### src/rtl/fwd_scoreboard_pkg.sv
// Shared types and constants for the forwarding/hazard scoreboard.
// Entry fields are sized for the widest supported configuration so one struct serves every build.
package fwd_scoreboard_pkg;

    localparam int unsigned SB_NSTAGES = 5;
    localparam int unsigned SB_AW      = 5;
    localparam int unsigned SB_DW      = 32;

    // Upper bounds on register-address and ready-stage widths held in an entry.
    localparam int unsigned RD_MAX_W   = 8;
    localparam int unsigned RDY_MAX_W  = 8;

    // Forwarding select value meaning "take the register file".
    localparam int unsigned FWD_RF     = 0;

    typedef struct packed {
        logic                 valid;
        logic [RD_MAX_W-1:0]  rd;
        logic                 regwrite;
        logic [RDY_MAX_W-1:0] ready_at;
    } sb_entry_t;

    // Out-of-range ready stages are folded onto the last tracked stage.
    function automatic logic [RDY_MAX_W-1:0] clamp_ready(input int unsigned ready_at,
                                                         input int unsigned nstages);
        if (ready_at >= nstages) begin
            return RDY_MAX_W'(nstages - 1);
        end
        return RDY_MAX_W'(ready_at);
    endfunction

endpackage

### src/rtl/fwd_lookup.sv
// Priority match of one decode source register against all in-flight entries.
// The youngest matching producer decides between forwarding and a hazard.
module fwd_lookup
    import fwd_scoreboard_pkg::*;
#(
    parameter int unsigned NSTAGES = SB_NSTAGES,
    parameter int unsigned AW      = SB_AW,
    parameter int unsigned DW      = SB_DW,
    parameter int unsigned SW      = $clog2(NSTAGES + 1)
) (
    input  sb_entry_t              entries_i [NSTAGES],
    input  logic [AW-1:0]          qry_i,
    input  logic [NSTAGES*DW-1:0]  stage_data_i,
    output logic [SW-1:0]          sel_o,
    output logic [DW-1:0]          data_o,
    output logic                   hazard_o
);

    logic found;

    always_comb begin
        sel_o    = SW'(FWD_RF);
        data_o   = '0;
        hazard_o = 1'b0;
        found    = 1'b0;
        for (int s = 0; s < int'(NSTAGES); s++) begin
            if (!found && entries_i[s].valid && entries_i[s].regwrite &&
                (entries_i[s].rd == RD_MAX_W'(qry_i)) && (qry_i != '0)) begin
                found = 1'b1;
                if (s >= int'(32'(entries_i[s].ready_at))) begin
                    sel_o  = SW'(s + 1);
                    data_o = stage_data_i[s*DW +: DW];
                end else begin
                    hazard_o = 1'b1;
                end
            end
        end
    end

endmodule

### src/rtl/fwd_scoreboard.sv
// Depth-generic forwarding and load-use/multi-cycle hazard scoreboard for the decode stage.
// Entries shift one stage per cycle unconditionally; decode issue is blocked while a hazard exists.
module fwd_scoreboard
    import fwd_scoreboard_pkg::*;
#(
    parameter int unsigned NSTAGES = SB_NSTAGES,
    parameter int unsigned AW      = SB_AW,
    parameter int unsigned DW      = SB_DW,
    parameter int unsigned LW      = $clog2(NSTAGES),
    parameter int unsigned SW      = $clog2(NSTAGES + 1)
) (
    input  logic                  Clk,
    input  logic                  Reset,
    input  logic                  IssueValid,
    input  logic [AW-1:0]         IssueRd,
    input  logic                  IssueRegWrite,
    input  logic [LW-1:0]         IssueReadyAt,
    input  logic                  Flush,
    input  logic [AW-1:0]         QryRsA,
    input  logic [AW-1:0]         QryRsB,
    input  logic [NSTAGES*DW-1:0] StageData,
    output logic [SW-1:0]         FwdSelA,
    output logic [SW-1:0]         FwdSelB,
    output logic [DW-1:0]         FwdDataA,
    output logic [DW-1:0]         FwdDataB,
    output logic                  Stall,
    output logic [15:0]           StallCount
);

    sb_entry_t   entries_q [NSTAGES];
    sb_entry_t   entries_d [NSTAGES];
    logic [15:0] stall_cnt_q, stall_cnt_d;
    logic        hazard_a, hazard_b;
    logic        issue_accept;

    fwd_lookup #(
        .NSTAGES (NSTAGES),
        .AW      (AW),
        .DW      (DW),
        .SW      (SW)
    ) u_lookup_a (
        .entries_i    (entries_q),
        .qry_i        (QryRsA),
        .stage_data_i (StageData),
        .sel_o        (FwdSelA),
        .data_o       (FwdDataA),
        .hazard_o     (hazard_a)
    );

    fwd_lookup #(
        .NSTAGES (NSTAGES),
        .AW      (AW),
        .DW      (DW),
        .SW      (SW)
    ) u_lookup_b (
        .entries_i    (entries_q),
        .qry_i        (QryRsB),
        .stage_data_i (StageData),
        .sel_o        (FwdSelB),
        .data_o       (FwdDataB),
        .hazard_o     (hazard_b)
    );

    // A hazard only matters when there is an instruction trying to leave decode.
    assign Stall        = IssueValid && (hazard_a || hazard_b);
    assign issue_accept = IssueValid && !Stall && !Flush;

    always_comb begin
        entries_d[0] = '0;
        if (issue_accept) begin
            entries_d[0].valid    = 1'b1;
            entries_d[0].rd       = RD_MAX_W'(IssueRd);
            entries_d[0].regwrite = IssueRegWrite;
            entries_d[0].ready_at = clamp_ready(32'(IssueReadyAt), NSTAGES);
        end
        for (int s = 1; s < int'(NSTAGES); s++) begin
            entries_d[s] = entries_q[s-1];
        end
    end

    always_comb begin
        stall_cnt_d = stall_cnt_q;
        if (Stall && (stall_cnt_q != 16'hFFFF)) begin
            stall_cnt_d = stall_cnt_q + 16'd1;
        end
    end

    always_ff @(posedge Clk) begin
        if (Reset) begin
            for (int s = 0; s < int'(NSTAGES); s++) begin
                entries_q[s] <= '0;
            end
            stall_cnt_q <= '0;
        end else begin
            for (int s = 0; s < int'(NSTAGES); s++) begin
                entries_q[s] <= entries_d[s];
            end
            stall_cnt_q <= stall_cnt_d;
        end
    end

    assign StallCount = stall_cnt_q;

endmodule
### config.mk
export PLATFORM = ihp-sg13g2
export DESIGN_NAME = fwd_scoreboard
export DESIGN_NICKNAME = d
export VERILOG_FILES = /design/src/rtl/fwd_scoreboard_pkg.sv /design/src/rtl/fwd_lookup.sv /design/src/rtl/fwd_scoreboard.sv
export SDC_FILE = /design/constraint.sdc
export NUM_CORES = 1
export LEC_CHECK = 0
export BUFFER_PORTS_ARGS = -buffer_cell sg13g2_buf_2
export CAP_MARGIN = 5
export CORE_MARGIN = 22
export CORE_UTILIZATION = 55
export CTS_CLUSTER_DIAMETER = 50
export DETAILED_ROUTE_END_ITERATION = 10
export PLACE_DENSITY = 0.89
export SLEW_MARGIN = 20
export SYNTH_ARGS = -nofsm -noshare
export SYNTH_HDL_FRONTEND = slang
export SYNTH_SLANG_ARGS = --single-unit
### constraint.sdc
create_clock -name Clk -period 3.35 [get_ports Clk]
set_input_delay 0.335 -clock Clk [delete_from_list [all_inputs] [get_ports Clk]]
set_output_delay 0.335 -clock Clk [all_outputs]
set_load 0.005 [all_outputs]
### ihp-sg13g2_excerpts/config.mk
# Some lines of ihp-sg13g2/config.mk
# The design's config.mk overrides what is set with ?=.
export DONT_USE_CELLS += \
sg13g2_lgcp_1 \
sg13g2_sighold \
sg13g2_slgcp_1 \
sg13g2_dfrbp_2
export IO_PLACER_V ?= Metal2
export IO_PLACER_H ?= Metal3
export MIN_ROUTING_LAYER    ?= Metal2
export MAX_ROUTING_LAYER    ?= Metal5
### ihp-sg13g2_excerpts/tech.lef
# Some lines of ihp-sg13g2/lef/sg13g2_tech.lef
LAYER Metal2
  TYPE ROUTING ;
  DIRECTION VERTICAL ;
  PITCH 0.48 ;
  WIDTH 0.20 ;
END Metal2
LAYER Metal3
  TYPE ROUTING ;
  DIRECTION HORIZONTAL ;
  PITCH 0.42 ;
  WIDTH 0.20 ;
END Metal3
LAYER Metal4
  TYPE ROUTING ;
  DIRECTION VERTICAL ;
  PITCH 0.48 ;
  WIDTH 0.20 ;
END Metal4
LAYER Metal5
  TYPE ROUTING ;
  DIRECTION HORIZONTAL ;
  PITCH 0.42 ;
  WIDTH 0.20 ;
END Metal5
# Some lines of ihp-sg13g2/lef/sg13g2_stdcell.lef
SITE CoreSite
  CLASS CORE ;
  SIZE 0.48 BY 3.78 ;
END CoreSite
### ihp-sg13g2_excerpts/setRC.tcl
# Some lines of ihp-sg13g2/setRC.tcl
# Resistance in kohm and capacitance in pF, per um of wire. Final timing uses extracted values instead.
set_layer_rc -layer Metal2 -resistance 2.53519E-03 -capacitance 1.69121E-04
set_layer_rc -layer Metal3 -resistance 1.54329E-03 -capacitance 1.82832E-04
set_layer_rc -layer Metal4 -resistance 6.31424E-04 -capacitance 1.66454E-04
set_layer_rc -layer Metal5 -resistance 6.84051E-04 -capacitance 8.57431E-05
set_wire_rc -signal -resistance 2.07259E-03 -capacitance 1.73072E-04
set_wire_rc -clock -resistance 2.48603E-03 -capacitance 1.44812E-04
### ihp-sg13g2_excerpts/cells.lib
/* An excerpt, not the whole library; the values are those that the flow read. It holds, for a
   selection of cell families, the type with the most instances after synthesis of run 1. Some cells
   of the worst setup path after layout of run 1 are included. Delay tables are given for some arcs
   of that path. Other cells, attributes and tables are omitted. */
/* ihp-sg13g2/lib/sg13g2_stdcell_typ_1p20V_25C.lib */
library (sg13g2_stdcell_typ_1p20V_25C) {
  delay_model : table_lookup;
  capacitive_load_unit (1,pf);
  leakage_power_unit : "1pW";
  time_unit : "1ns";
  voltage_unit : "1V";
  nom_temperature : 25;
  nom_voltage : 1.2;
  operating_conditions (sg13g2_stdcell_typ_1p20V_25C) {
    process : 1;
    temperature : 25;
    voltage : 1.2;
  }
  lu_table_template (TIMING_DELAY_7x7ds1) {
    variable_1 : input_net_transition;
    variable_2 : total_output_net_capacitance;
  }
  cell (sg13g2_a22oi_1) {
    area : 10.8486;
    cell_leakage_power : 138.865;
    pin (Y) {
      direction : "output";
      function : "!((A1*A2)+(B1*B2))";
    }
    pin (A1) {
      direction : "input";
      capacitance : 0.00310361;
    }
    pin (A2) {
      direction : "input";
      capacitance : 0.00309569;
    }
    pin (B1) {
      direction : "input";
      capacitance : 0.00303787;
    }
    pin (B2) {
      direction : "input";
      capacitance : 0.00301539;
    }
  }
  cell (sg13g2_buf_1) {
    area : 7.2576;
    cell_leakage_power : 110.317;
    pin (X) {
      direction : "output";
      function : "A";
    }
    pin (A) {
      direction : "input";
      capacitance : 0.00226339;
    }
  }
  cell (sg13g2_buf_2) {
    area : 9.072;
    pin (X) {
      direction : "output";
      function : "A";
      timing () {
        related_pin : "A";
        timing_sense : positive_unate;
        timing_type : combinational;
        cell_rise (TIMING_DELAY_7x7ds1) {
          index_1 ("0.0186, 0.0966, 0.174, 0.3294, 0.6408, 1.263, 2.5074");
          index_2 ("0.001, 0.0468, 0.078, 0.1296, 0.216, 0.36, 0.6");
          values ( \
            "0.0560683, 0.126202, 0.169967, 0.241918, 0.362315, 0.562233, 0.895548", \
            "0.0935084, 0.164723, 0.20844, 0.280341, 0.400506, 0.601202, 0.934418", \
            "0.117733, 0.190429, 0.234213, 0.306203, 0.42641, 0.626761, 0.960431", \
            "0.152792, 0.229717, 0.272788, 0.344359, 0.46425, 0.664215, 0.997503", \
            "0.200937, 0.287749, 0.330368, 0.401223, 0.520785, 0.719891, 1.05289", \
            "0.26609, 0.368462, 0.411913, 0.48229, 0.601108, 0.800279, 1.13212", \
            "0.354724, 0.48041, 0.528316, 0.600564, 0.719995, 0.917843, 1.24889" \
          );
        }
      }
    }
    pin (A) {
      direction : "input";
      capacitance : 0.00261926;
    }
  }
  cell (sg13g2_dfrbpq_1) {
    area : 48.9888;
    cell_leakage_power : 510.516;
    pin (Q) {
      direction : "output";
      function : "IQ";
      timing () {
        related_pin : "CLK";
        timing_sense : non_unate;
        timing_type : rising_edge;
        cell_fall (TIMING_DELAY_7x7ds1) {
          index_1 ("0.0186, 0.0966, 0.174, 0.3294, 0.6408, 1.263, 2.5074");
          index_2 ("0.001, 0.0234, 0.039, 0.0648, 0.108, 0.18, 0.3");
          values ( \
            "0.154285, 0.209118, 0.243731, 0.300859, 0.396453, 0.555453, 0.820278", \
            "0.191894, 0.246853, 0.281603, 0.338701, 0.434144, 0.593605, 0.857955", \
            "0.217177, 0.272107, 0.306819, 0.363899, 0.459339, 0.618299, 0.883161", \
            "0.253708, 0.308658, 0.343414, 0.400468, 0.495945, 0.654813, 0.919667", \
            "0.304544, 0.359502, 0.394272, 0.451322, 0.546755, 0.705678, 0.97054", \
            "0.373717, 0.428682, 0.463415, 0.520528, 0.615938, 0.774976, 1.03977", \
            "0.460282, 0.51517, 0.549932, 0.607023, 0.702482, 0.861511, 1.12629" \
          );
        }
      }
    }
    pin (CLK) {
      direction : "input";
      capacitance : 0.00276968;
    }
    pin (D) {
      direction : "input";
      capacitance : 0.00141962;
    }
    pin (RESET_B) {
      direction : "input";
      capacitance : 0.00508666;
    }
    ff (IQ,IQN) {
      clear : "RESET_B'";
      clocked_on : "CLK";
      next_state : "D";
    }
  }
  cell (sg13g2_nand3_1) {
    area : 9.072;
    cell_leakage_power : 87.1848;
    pin (Y) {
      direction : "output";
      function : "!(A*B*C)";
    }
    pin (A) {
      direction : "input";
      capacitance : 0.00287977;
    }
    pin (B) {
      direction : "input";
      capacitance : 0.00300949;
    }
    pin (C) {
      direction : "input";
      capacitance : 0.00297917;
    }
  }
  cell (sg13g2_nor3_1) {
    area : 9.072;
    pin (Y) {
      direction : "output";
      function : "!(A+B+C)";
      timing () {
        related_pin : "A";
        timing_sense : negative_unate;
        timing_type : combinational;
        cell_rise (TIMING_DELAY_7x7ds1) {
          index_1 ("0.0186, 0.0966, 0.174, 0.3294, 0.6408, 1.263, 2.5074");
          index_2 ("0.001, 0.0234, 0.039, 0.0648, 0.108, 0.18, 0.3");
          values ( \
            "0.0767666, 0.275602, 0.412142, 0.637529, 1.01487, 1.64369, 2.69153", \
            "0.10234, 0.302984, 0.439952, 0.666129, 1.04405, 1.67329, 2.72087", \
            "0.117871, 0.324683, 0.461865, 0.68812, 1.06613, 1.6956, 2.74491", \
            "0.138629, 0.36402, 0.503558, 0.730314, 1.10864, 1.73853, 2.78774", \
            "0.162883, 0.429912, 0.579687, 0.813857, 1.19485, 1.82446, 2.87327", \
            "0.189889, 0.530382, 0.701577, 0.958264, 1.3575, 1.99605, 3.04455", \
            "0.23146, 0.67351, 0.885641, 1.18532, 1.63072, 2.31122, 3.38852" \
          );
        }
      }
    }
    pin (A) {
      direction : "input";
      capacitance : 0.00301098;
    }
    pin (B) {
      direction : "input";
      capacitance : 0.00302226;
    }
    pin (C) {
      direction : "input";
      capacitance : 0.00289876;
    }
  }
}
-- Cells and area after synthesis of run 1, for the excerpt's cell types
- instances and area (cell ; count ; area (µm²)):
    nand3_1 ; 140 ; 1270.1
    a22oi_1 ; 67 ; 726.9
    dfrbpq_1 ; 66 ; 3233.3
    buf_1 ; 61 ; 442.7
    buf_2 ; 5 ; 45.4
    nor3_1 ; 5 ; 45.4
    other types (26) ; 425 ; 4354.6
    all cells ; 769 ; 10118.2

-- Cell delays on the worst setup path of the routed design of run 1
Extracted parasitics: loads include the wires, and delays are computed at the effective capacitance, not at the whole load.
- path type: flip-flop to output port
- launch clock arrival: 0.3269 ns
- arcs (cell ; arc ; edges ; wire delay to the input (ns) ; slew at the input (ns) ; output load (pF) ; cell delay (ns)):
    dfrbpq_1 ; CLK -> Q ; rise -> fall ; 0.0000 ; 0.0326 ; 0.0201 ; 0.2075
    xor2_1 ; B -> X ; fall -> fall ; 0.0003 ; 0.0693 ; 0.0077 ; 0.1197
    nor4_1 ; A -> Y ; fall -> rise ; 0.0001 ; 0.0725 ; 0.0065 ; 0.1987
    nand4_1 ; C -> Y ; rise -> fall ; 0.0001 ; 0.1650 ; 0.0122 ; 0.2154
    nor3_1 ; A -> Y ; fall -> rise ; 0.0001 ; 0.1711 ; 0.0472 ; 0.5320
    buf_1 ; A -> X ; rise -> rise ; 0.0006 ; 0.6054 ; 0.0333 ; 0.2708
    buf_1 ; A -> X ; rise -> rise ; 0.0005 ; 0.1445 ; 0.0212 ; 0.1559
    buf_1 ; A -> X ; rise -> rise ; 0.0003 ; 0.0949 ; 0.0381 ; 0.1892
    nand3_1 ; C -> Y ; rise -> fall ; 0.0009 ; 0.1608 ; 0.0059 ; 0.1294
    nand4_1 ; A -> Y ; fall -> rise ; 0.0001 ; 0.0835 ; 0.0073 ; 0.0705
    buf_2 ; A -> X ; rise -> rise ; 0.0001 ; 0.0598 ; 0.0090 ; 0.0881
- arrival time: 2.5073 ns
- required time: 3.0150 ns
- slack: 0.5077 ns

==> flow_summary_export.csv, run 1 <==
group,metric,value,unit
global_routing,antenna_found_initial,0,
worst_setup_path,cp-end-kind,"output pin",
place,gp_congestion,0.644,
sta,period_needed,2.84,ns
run,cap_violations,0,
finish,fillers,882,
global_routing,grt_first_pass_wirelength,48900,um
worst_setup_path,r2r-start,"entries_d[27]",
worst_hold_path,min_to,"entries_d[65]",
synth,synth_area,0.0101,mm^2
floorplanning,die-area,0.0323,mm^2
global_routing,grt_max_degree,17,
power_and_ir_drop,power_frac_seq,0.586,
floorplanning,n_tap_cell,0,
cts,path_clk_slew,0.03,ns
worst_setup_path,critPathLaunchType,"flip-flop",
worst_setup_path,crit_fanout,8,
power_and_ir_drop,internal-power,1530,uW
cts,cts_made_buffers,17,
worst_hold_path,holdCritPathClass,"in -> reg",
worst_setup_path,rr_endpoint,"StallCount[12]",
cts,clkLatencyLatePin,0.33,ns
cts,post_cts_resized,0,
route,wl_metal4,2270,um
floorplanning,die_x,180,um
global_routing,grt_usage,0.137,
synth,synth_area_per_cell,13.2,um^2
synth,yosys_warnings,1,
place,dpl.hpwl,28500,um
finish,nNetsFinal,1310,
power_and_ir_drop,p_leak,0.360,uW
worst_hold_path,holdCritStartpoint,"IssueRd[2]",
cts,postCtsSetupRepairBufs,0,
sta,tns,0,ns
global_routing,grt-ovfl-total,0,
floorplanning,num_rows,35,
cts,cts_root_buf,"buf_4",
floorplanning,start_util,0.565,
finish,insertedDiodeCount,0,
sta,max_freq,352,MHz
sta,rsz0062_at_grt,"no",
route,ant_nets,0,
floorplanning,core_area,0.0179,mm^2
status,violations,"fanout limit",
route,routedLengthmetal2,16100,um
route,wl_per_cell,30.0,um
place,io_buffer_count,269,
sta,fanout_violations,1,
route,drt-pass1-iter-count,5,
route,drc,0,
worst_setup_path,worstPathArrival,2.51,ns
power_and_ir_drop,power_density,137,mW/mm^2
route,drt_first_iter_violations,642,
sta,slew_headroom,0.759,
cts,cts_tree,"built",
sta,hold_violations,0,
sta,setup_viol,0,
sta,tightestPinTransition,0.605,ns
floorplanning,die_h,180,um
cts,cts.sinks,66,
worst_setup_path,rr_worst_depth,11,
finish,final_util,0.748,
global_routing,grt_pass1_vias,6827,
sta,maxSlewViolCount,0,
floorplanning,io_pins,270,
sta,post-route-period-util,0.848,
power_and_ir_drop,p_sw_frac,0.170,
cts,cts_hold_buffers,0,
synth,ys_seq_area_frac,0.320,
power_and_ir_drop,p_switching,313,uW
sta,fin_skew,0.00444,ns
power_and_ir_drop,ir_drop,2.17,mV
worst_setup_path,timing.reg2reg.setup_slack,0.83,ns
worst_hold_path,holdPathStages,2,
route,num_vias,7132,
worst_setup_path,critical_path_class,"reg -> out",
power_and_ir_drop,clkPwrFrac,0.325,
synth,ys_types,32,
finish,area_growth,32.4,%
synth,syn_inst,769,
power_and_ir_drop,p_comb_frac,0.089,
route,via_per_inst,6.26,
route,routed-wl-metal3,15700,um
route,drt-total-wl,34100,um
cts,cts_max_level,4,
status,status,"finished with violations",
cts,clockBufferDepth,2,
worst_setup_path,critical_path_required,3.01,ns
synth,ys_ff_latch,66,
finish,drive_above_1_share,0.261,
[stage by stage]
stage	setup slack [ns]	hold slack (ns)	cell area, um^2	cells	total power (uW)
finish	0.508	0.152	13400	1139	1840
global route	0.324	0.116	13400	1139	1890
CTS	0.544	0.137	13400	1139	1840
detailed placement	0.654	0.252	12900	1108	1250
global placement	0.818	0.247	12900	1108	1240
floorplan	1.44	0.246	10600	834	1150
[worst max-delay path, stage by stage, from the launching register on]
cell and delay, ns:
dfrbpq_1 0.21, xor2_1 0.12, nor4_1 0.20, nand4_1 0.22, nor3_1 0.53, buf_1 0.27, buf_1 0.16, buf_1 0.19
nand3_1 0.13, nand4_1 0.07, buf_2 0.09
[cell usage in the layout (no fill, tap or decap), types with 11 or more instances in the layout]
| cell | netlist | final |
|---|---|---|
| tiehi | 1 | 66 |
| buf_2 | 5 | 270 |
| nand2_1 | 83 | 83 |
| a21oi_1 | 11 | 11 |
| nor2_1 | 21 | 21 |
| nand3_1 | 140 | 140 |
| buf_1 | 61 | 83 |
| a22oi_1 | 67 | 67 |
| nand4_1 | 71 | 71 |
| inv_1 | 19 | 33 |
| xor2_1 | 38 | 38 |
| dfrbpq_1 | 66 | 66 |
| buf_8 | 4 | 16 |
| nor2b_1 | 48 | 48 |
| and2_1 | 46 | 46 |
[worst max path at each step]
stage | cells past startpoint | endpoint | start | slack, ns
2_1_floorplan | 12 | StallCount[8] | QryRsA[3] | 1.44
3_3_place_gp | 11 | FwdDataB[30] | QryRsB[0] | 0.82
3_5_place_dp | 11 | FwdDataB[20] | QryRsB[0] | 0.65
4_1_cts | 10 | FwdDataB[20] | entries_d[27] | 0.54
5_1_grt | 10 | FwdDataB[17] | entries_d[27] | 0.32
6_report | 10 | FwdDataB[20] | entries_d[27] | 0.51
[cell families after synthesis]
| family | after synthesis | share of synthesized area |
|---|---|---|
| simple gates | 457 | 0.419 |
| other cells | 1 | 0.000717 |
| buf+inv | 98 | 0.0807 |
| compound gates | 98 | 0.107 |
| xor+xnor | 43 | 0.0617 |
| mux | 6 | 0.0108 |
| flops | 66 | 0.320 |
[final cells by class]
type                    instances  area, um^2  area share
multi-input cells             604        6060       0.453
flip-flops and latches         66        3230       0.241
repair buffers                353        3050       0.228
tie cells                      66         479      0.0357
clock buffers                  17         392      0.0292
inverters                      19         103     0.00772
clock inverters                14        76.2     0.00569
[routing by layer]
layer / vias to the layer above / part of all wire / GRT usage
Metal5: - / 0.0025 / 0
Metal2: 3231 / 0.47 / 0.342
Metal1: 3476 / - / -
Metal4: 10 / 0.066 / 0.0101
Metal3: 415 / 0.46 / 0.211
[power by group through the flow]
stage,logic [uW],registers [uW],clock network [uW]
2_1_floorplan,67.3,1090,0
3_3_place_gp,153,1090,0
3_5_place_dp,157,1090,0
4_1_cts,158,1080,603
5_1_grt,175,1080,634
6_report,163,1080,599
[synthesized netlist by cell type, drive strengths merged]
master | instances | area share
tiehi | 1 | 0.00072
o21ai | 4 | 0.0036
dfrbpq | 66 | 0.32
a22oi | 67 | 0.072
nand2 | 84 | 0.061
nor2b | 49 | 0.044
buf | 79 | 0.070
mux2 | 6 | 0.011
inv | 19 | 0.010
and4 | 10 | 0.014
and3 | 7 | 0.0088
nand3b | 1 | 0.0013
and2 | 46 | 0.041
nand2b | 6 | 0.0054
xor2 | 38 | 0.055
a221oi | 6 | 0.0086
nand4 | 71 | 0.076
nor3 | 5 | 0.0045
nor4 | 14 | 0.019
a21oi | 15 | 0.016
xnor2 | 5 | 0.0072
a21o | 6 | 0.0075
nor2 | 21 | 0.015
nand3 | 140 | 0.13
or2 | 3 | 0.0027
[registers in the layout, indices dropped and copies added (netlist names)]
signal,count
entries_d,40
StallCount,16
entries_q,10
(Power assumes the default switching activity.)
==> run 2, diff against run 1 <==
- CORE_UTILIZATION: 55 -> 46
- PLACE_DENSITY: 0.89 -> 0.79
- clock period: 3.35 -> 2.4 ns (I/O delays scaled with it)
==> run 2 against run 1 <==
The flow still finishes with violations (fanout limit). First-iteration DRC count is 18% lower. Final cell count rose by 1.8%. Setup slack worse by 0.31 ns. Utilization down 11 points. Clock-buffer cell count unchanged. Largest power group unchanged. Register-to-register slack worse by 0.50 ns. Non-clock buffer count up 20. Critical path depth unchanged. Combinational power is 40% higher. Die area grew 15%. Largest cell class unchanged. Sequential share of layout area fell by 1.0 points.
==> flow_summary_export.csv, run 2 (synthesis gave the netlist of run 1 again) <==
group,metric,value,unit
run,cap_violations,0,
finish,area_growth,38.1,%
cts,cts_hold_buffers,0,
finish,nNetsFinal,1330,
sta,period_needed,2.20,ns
cts,clockBufferDepth,2,
floorplanning,io_pins,270,
route,drt_first_iter_violations,526,
finish,fillers,1227,
finish,final_cell_mix,"buf_2 (280), nand3_1 (140), buf_1 (90), nand2_1 (83), nand4_1 (71)",
power_and_ir_drop,internal-power,2630,uW
route,wl_metal4,1550,um
worst_setup_path,critPathLaunchType,"flip-flop",
worst_setup_path,worstPathArrival,1.96,ns
global_routing,antenna_found_initial,0,
sta,hold_violations,0,
floorplanning,core_area,0.0218,mm^2
worst_setup_path,cp_slowest_stage_delay,0.21,ns
power_and_ir_drop,clkPwrFrac,0.449,
sta,slew_headroom,0.856,
worst_setup_path,crit_family,"buffers and inverters",
worst_setup_path,cp_num_buf_inv,4,
sta,hold_slack,0.0930,ns
route,num_vias,6946,
place,gp_congestion,0.640,
route,drt-pass1-iter-count,4,
power_and_ir_drop,ir_drop,5.36,mV
worst_setup_path,cp_cell_sequence,"xor2_1, nor4_2, a22oi_1, nor2b_2, buf_2, buf_1, buf_1, nand3_1, nand4_1, buf_2",
worst_setup_path,critical_path_class,"reg -> out",
route,dr.max_layer_used,"Metal5",
status,violations,"fanout limit",
sta,post-route-period-util,0.917,
place,io_buffer_count,269,
sta,tightestPinTransition,0.362,ns
global_routing,grt_first_pass_wirelength,48900,um
cts,cts_root_buf,"buf_8",
route,via_per_inst,5.99,
sta,setup_viol,0,
sta,tns,0,ns
floorplanning,die-area,0.0370,mm^2
power_and_ir_drop,p_switching,517,uW
power_and_ir_drop,p_comb_frac,0.072,
worst_setup_path,cp-end-kind,"output pin",
place,dpl.hpwl,28400,um
worst_hold_path,holdCritPathClass,"in -> reg",
global_routing,grt_max_degree,17,
sta,max_freq,454,MHz
floorplanning,die_x,192,um
floorplanning,start_util,0.464,
sta,fin_skew,0.00733,ns
worst_setup_path,critical_path_required,2.16,ns
global_routing,grt_pass1_vias,6825,
status,status,"finished with violations",
cts,cts_tree,"built",
cts,cts.sinks,66,
finish,drive_above_1_share,0.268,
floorplanning,die_h,192,um
cts,path_clk_slew,0.03,ns
floorplanning,num_rows,39,
cts,cts_max_level,4,
finish,final_common_cell,"buf_2",
power_and_ir_drop,total_power,3150,uW
floorplanning,n_tap_cell,0,
route,wl_per_cell,29.4,um
route,drt-total-wl,34100,um
cts,cts_made_buffers,17,
power_and_ir_drop,power_density,225,mW/mm^2
worst_setup_path,crit_slowest_cell,"dfrbpq_1",
finish,largest_reg_flops,40,
sta,fanout_violations,1,
global_routing,grt_usage,0.118,
global_routing,grt-ovfl-total,0,
route,routed-wl-metal3,16700,um
sta,rsz0062_at_grt,"no",
power_and_ir_drop,p_leak,0.566,uW
sta,maxSlewViolCount,0,
cts,clkLatencyLatePin,0.29,ns
power_and_ir_drop,p_sw_frac,0.164,
route,routedLengthmetal2,15700,um
power_and_ir_drop,power_frac_seq,0.479,
worst_setup_path,crit_fanout,8,
finish,insertedDiodeCount,0,
route,drc,0,
route,ant_nets,0,
run 2: cell count changes in the layout (fill, tap and decap cells not counted), sizes merged:
cell	delta
buf	+20
run 2: stage by stage:
step / instances / cell area [um^2] / util / setup slack (ns)
2_1_floorplan: 834 / 10600 / - / 0.582
5_1_grt: 1159 / 14000 / 0.641 / 0.0160
3_3_place_gp: 1125 / 13100 / 0.602 / 0.202
4_1_cts: 1156 / 13900 / 0.640 / 0.0869
6_report: 1159 / 14000 / 0.641 / 0.199
3_5_place_dp: 1125 / 13100 / 0.602 / 0.180
run 2: worst paths after layout:
path | startpoint | endpoint | slack, ns | cells past startpoint
min reg2reg | entries_d[36] | entries_d[18] | 0.26 | 1
max | entries_d[63] | FwdDataA[15] | 0.20 | 10
max reg2reg | entries_d[12] | entries_d[62] | 0.33 | 11
min | IssueRd[3] | entries_d[66] | 0.09 | 2
run 2: layout make-up:
type                       instances  area [um^2]  area share
timing repair buffer             373         3260       0.233
tie                               66          479      0.0343
inverter                          19          103     0.00740
multi-input combinational        604         6070       0.435
clock buffer                      17          749      0.0536
clock inverter                    14         76.2     0.00545
sequential                        66         3230       0.231
run 2: power by group through the flow:
stage / Sequential [uW] / Combinational, uW / Clock (uW)
2_1_floorplan: 1520 / 93.9 / 0
3_3_place_gp: 1520 / 216 / 0
3_5_place_dp: 1520 / 220 / 0
4_1_cts: 1510 / 221 / 1440
5_1_grt: 1510 / 245 / 1480
6_report: 1510 / 228 / 1410
run 2: repair_timing:
action	4_1_cts	5_1_grt
gates resized for setup	0	5
setup buffers	0	3
endpoints found under the setup margin	0	20
run 2: per-layer routing:
layer	up-vias	global-route usage
Metal1	3521	-
Metal5	-	0
Metal4	17	0.00343
Metal2	3114	0.277
Metal3	294	0.201
==> run 3, diff against run 2 <==
- CORE_UTILIZATION: 46 -> 48
- RECOVER_POWER: unset -> 100
- SYNTH_HIERARCHICAL: unset -> 1
==> run 3 against run 2 <==
Critical endpoint is now FwdDataB[24]. Critical path depth unchanged. Combinational power grew 27%. Power increased by 2.1%. The run still ends with fanout limit unresolved.
==> flow_summary_export.csv, run 3 <==
group,metric,value,unit
status,status,"finished with violations",
status,violations,"fanout limit",
cts,clkLatencyLatePin,0.30,ns
route,num_vias,8613,
finish,fin_area,0.0167,mm^2
sta,max_freq,437,MHz
cts,clockBufferDepth,2,
place,io_buffer_count,269,
floorplanning,die_x,205,um
route,via_per_inst,5.86,
synth,ys_types,33,
power_and_ir_drop,clkPwrFrac,0.440,
synth,synth_ff_type,"dfrbpq_1",
cts,cts_tree,"built",
route,wl_per_cell,27.0,um
place,dpl_cell_area,0.0158,mm^2
sta,hold_violations,0,
worst_setup_path,crit_fanout,8,
cts,path_clk_slew,0.03,ns
place,dpl.hpwl,33200,um
sta,fin_skew,0.00772,ns
synth,synth.most_common_cell,"and2_1",
finish,multi_input_area,0.00777,mm^2
global_routing,grt-ovfl-total,0,
global_routing,busiest_layer,"Metal2",
global_routing,use_metal3,0.185,
synth,synth_common_cells,"and2_1 (206), inv_1 (83), o21ai_1 (79), a21oi_1 (77), buf_1 (70)",
route,ant_nets,0,
cts,cts_hold_buffers,0,
route,drc,0,
power_and_ir_drop,p_comb_frac,0.090,
cts,cts_made_buffers,17,
route,drt-pass1-iter-count,5,
global_routing,use_metal4,0.00159,
synth,syn_inst,991,
power_and_ir_drop,p_leak,0.628,uW
place,gp_congestion,0.658,
route,drt-total-wl,39600,um
synth,ys_ff_latch,66,
synth,ys_seq_area_frac,0.261,
global_routing,grtUsagemetal2,0.311,
sta,fanout_violations,1,
synth,synthTopCellsByArea,"dfrbpq_1 (26%), and2_1 (15%), a221oi_1 (7.9%)",
finish,largest_reg_flops,40,
synth,synth_area,0.0124,mm^2
power_and_ir_drop,internal-power,2660,uW
finish,drive_above_1_share,0.199,
run,cap_violations,0,
route,drt_first_iter_violations,654,
synth,yosys_warnings,5,
finish,fillers,1425,
cts,cts_max_level,4,
global_routing,grt_max_degree,17,
sta,tightestPinTransition,0.315,ns
finish,final_util,0.656,
finish,final_common_cell,"buf_2",
worst_setup_path,critical_path_required,2.16,ns
global_routing,grt_pass1_vias,8216,
power_and_ir_drop,p_sw_frac,0.173,
power_and_ir_drop,power_density,192,mW/mm^2
finish,insertedDiodeCount,0,
sta,rsz0062_at_grt,"yes",
synth,yosysTopAreaCellShare,0.261,
floorplanning,io_pins,270,
global_routing,grt_usage,0.121,
synth,synth_area_per_cell,12.5,um^2
sta,slew_headroom,0.874,
floorplanning,die_h,205,um
sta,setup_viol,0,
worst_setup_path,cp-end-kind,"output pin",
floorplanning,die-area,0.0419,mm^2
power_and_ir_drop,ir_drop,3.27,mV
worst_setup_path,critPathLaunchType,"flip-flop",
power_and_ir_drop,power_frac_seq,0.469,
synth,synth_top_area_cell,"dfrbpq_1",
worst_setup_path,critical_path_class,"reg -> out",
finish,final_cell_mix,"buf_2 (262), and2_1 (206), buf_1 (135), inv_1 (97), tielo (80)",
sta,hold_slack,0.0923,ns
cts,cts_root_buf,"buf_8",
floorplanning,core_area,0.0255,mm^2
global_routing,grt_first_pass_wirelength,57700,um
finish,area_growth,34.8,%
worst_hold_path,holdCritPathClass,"in -> reg",
sta,period_needed,2.29,ns
global_routing,antenna_found_initial,0,
floorplanning,num_rows,42,
floorplanning,start_util,0.487,
finish,seqCellArea,0.00323,mm^2
finish,nNetsFinal,1640,
sta,post-route-period-util,0.954,
sta,maxSlewViolCount,0,
worst_setup_path,worstPathArrival,2.05,ns
cts,cts.sinks,66,
floorplanning,n_tap_cell,0,
power_and_ir_drop,p_switching,555,uW
[run 3: worst max-delay path, stage by stage (launching register included)]
cell and delay, ns:
dfrbpq_1 0.20, nand4_1 0.19, nor4_2 0.20, and2_1 0.15, buf_1 0.20, buf_1 0.19, buf_2 0.16, buf_1 0.14
a22oi_1 0.09, o21ai_1 0.12, buf_2 0.11
[run 3: cell families after synthesis]
logic type                share of synthesized area
and+or+nand+nor                               0.308
DFF                                           0.261
other                                       0.00117
muxes                                        0.0103
AOI/OAI and AO/OA                             0.251
xor gates and xnor gates                     0.0563
buffers and inverters                         0.113
[run 3: metal layers]
metal	share of wire	wire, um
Metal3	0.43	16900
Metal5	0.00093	37
Metal4	0.069	2750
Metal2	0.50	19900
[run 3: layout make-up]
class | instances | share of cell area
repair buffers | 397 | 0.201
clock inverters | 14 | 0.00456
clock buffers | 17 | 0.0449
flip-flops and latches | 66 | 0.194
tie cells | 146 | 0.0635
multi-input cells | 746 | 0.465
inverters | 83 | 0.0271
[run 3: worst paths after layout]
| path | start | endpoint | slack [ns] | cells past startpoint |
|---|---|---|---|---|
| worst max-delay path | entries_d[8] | FwdDataB[24] | 0.11 | 10 |
| worst min-delay path | IssueReadyAt[1] | entries_d[55] | 0.09 | 2 |
| worst max register to register | entries_d[8] | StallCount[14] | 0.40 | 9 |
| worst min register to register | entries_d[1] | entries_q[1] | 0.26 | 1 |
[run 3: power groups by stage]
stage	logic [uW]	registers (uW)	clock network, uW
after global routing	317	1510	1480
final	290	1510	1410
after detailed placement	275	1520	0
after global placement	270	1520	0
after floorplan	147	1520	0
after CTS	277	1510	1430
[run 3: stage by stage]
| stage | setup WS (ns) | instances | TNS [ns] | power (uW) |
|---|---|---|---|---|
| after floorplan | 0.339 | 1135 | 0 | 1670 |
| after global placement | 0.269 | 1432 | 0 | 1790 |
| after detailed placement | 0.184 | 1432 | 0 | 1800 |
| after CTS | 0.0288 | 1465 | 0 | 3220 |
| after global routing | -0.0175 | 1469 | -0.0237 | 3310 |
| final | 0.110 | 1469 | 0 | 3210 |
[run 3: what timing repair did]
action                     4_1_cts  5_1_grt
gates resized for setup          0        7
pin swaps                        1        2
setup buffers                    2        4
setup endpoints to repair        4       42
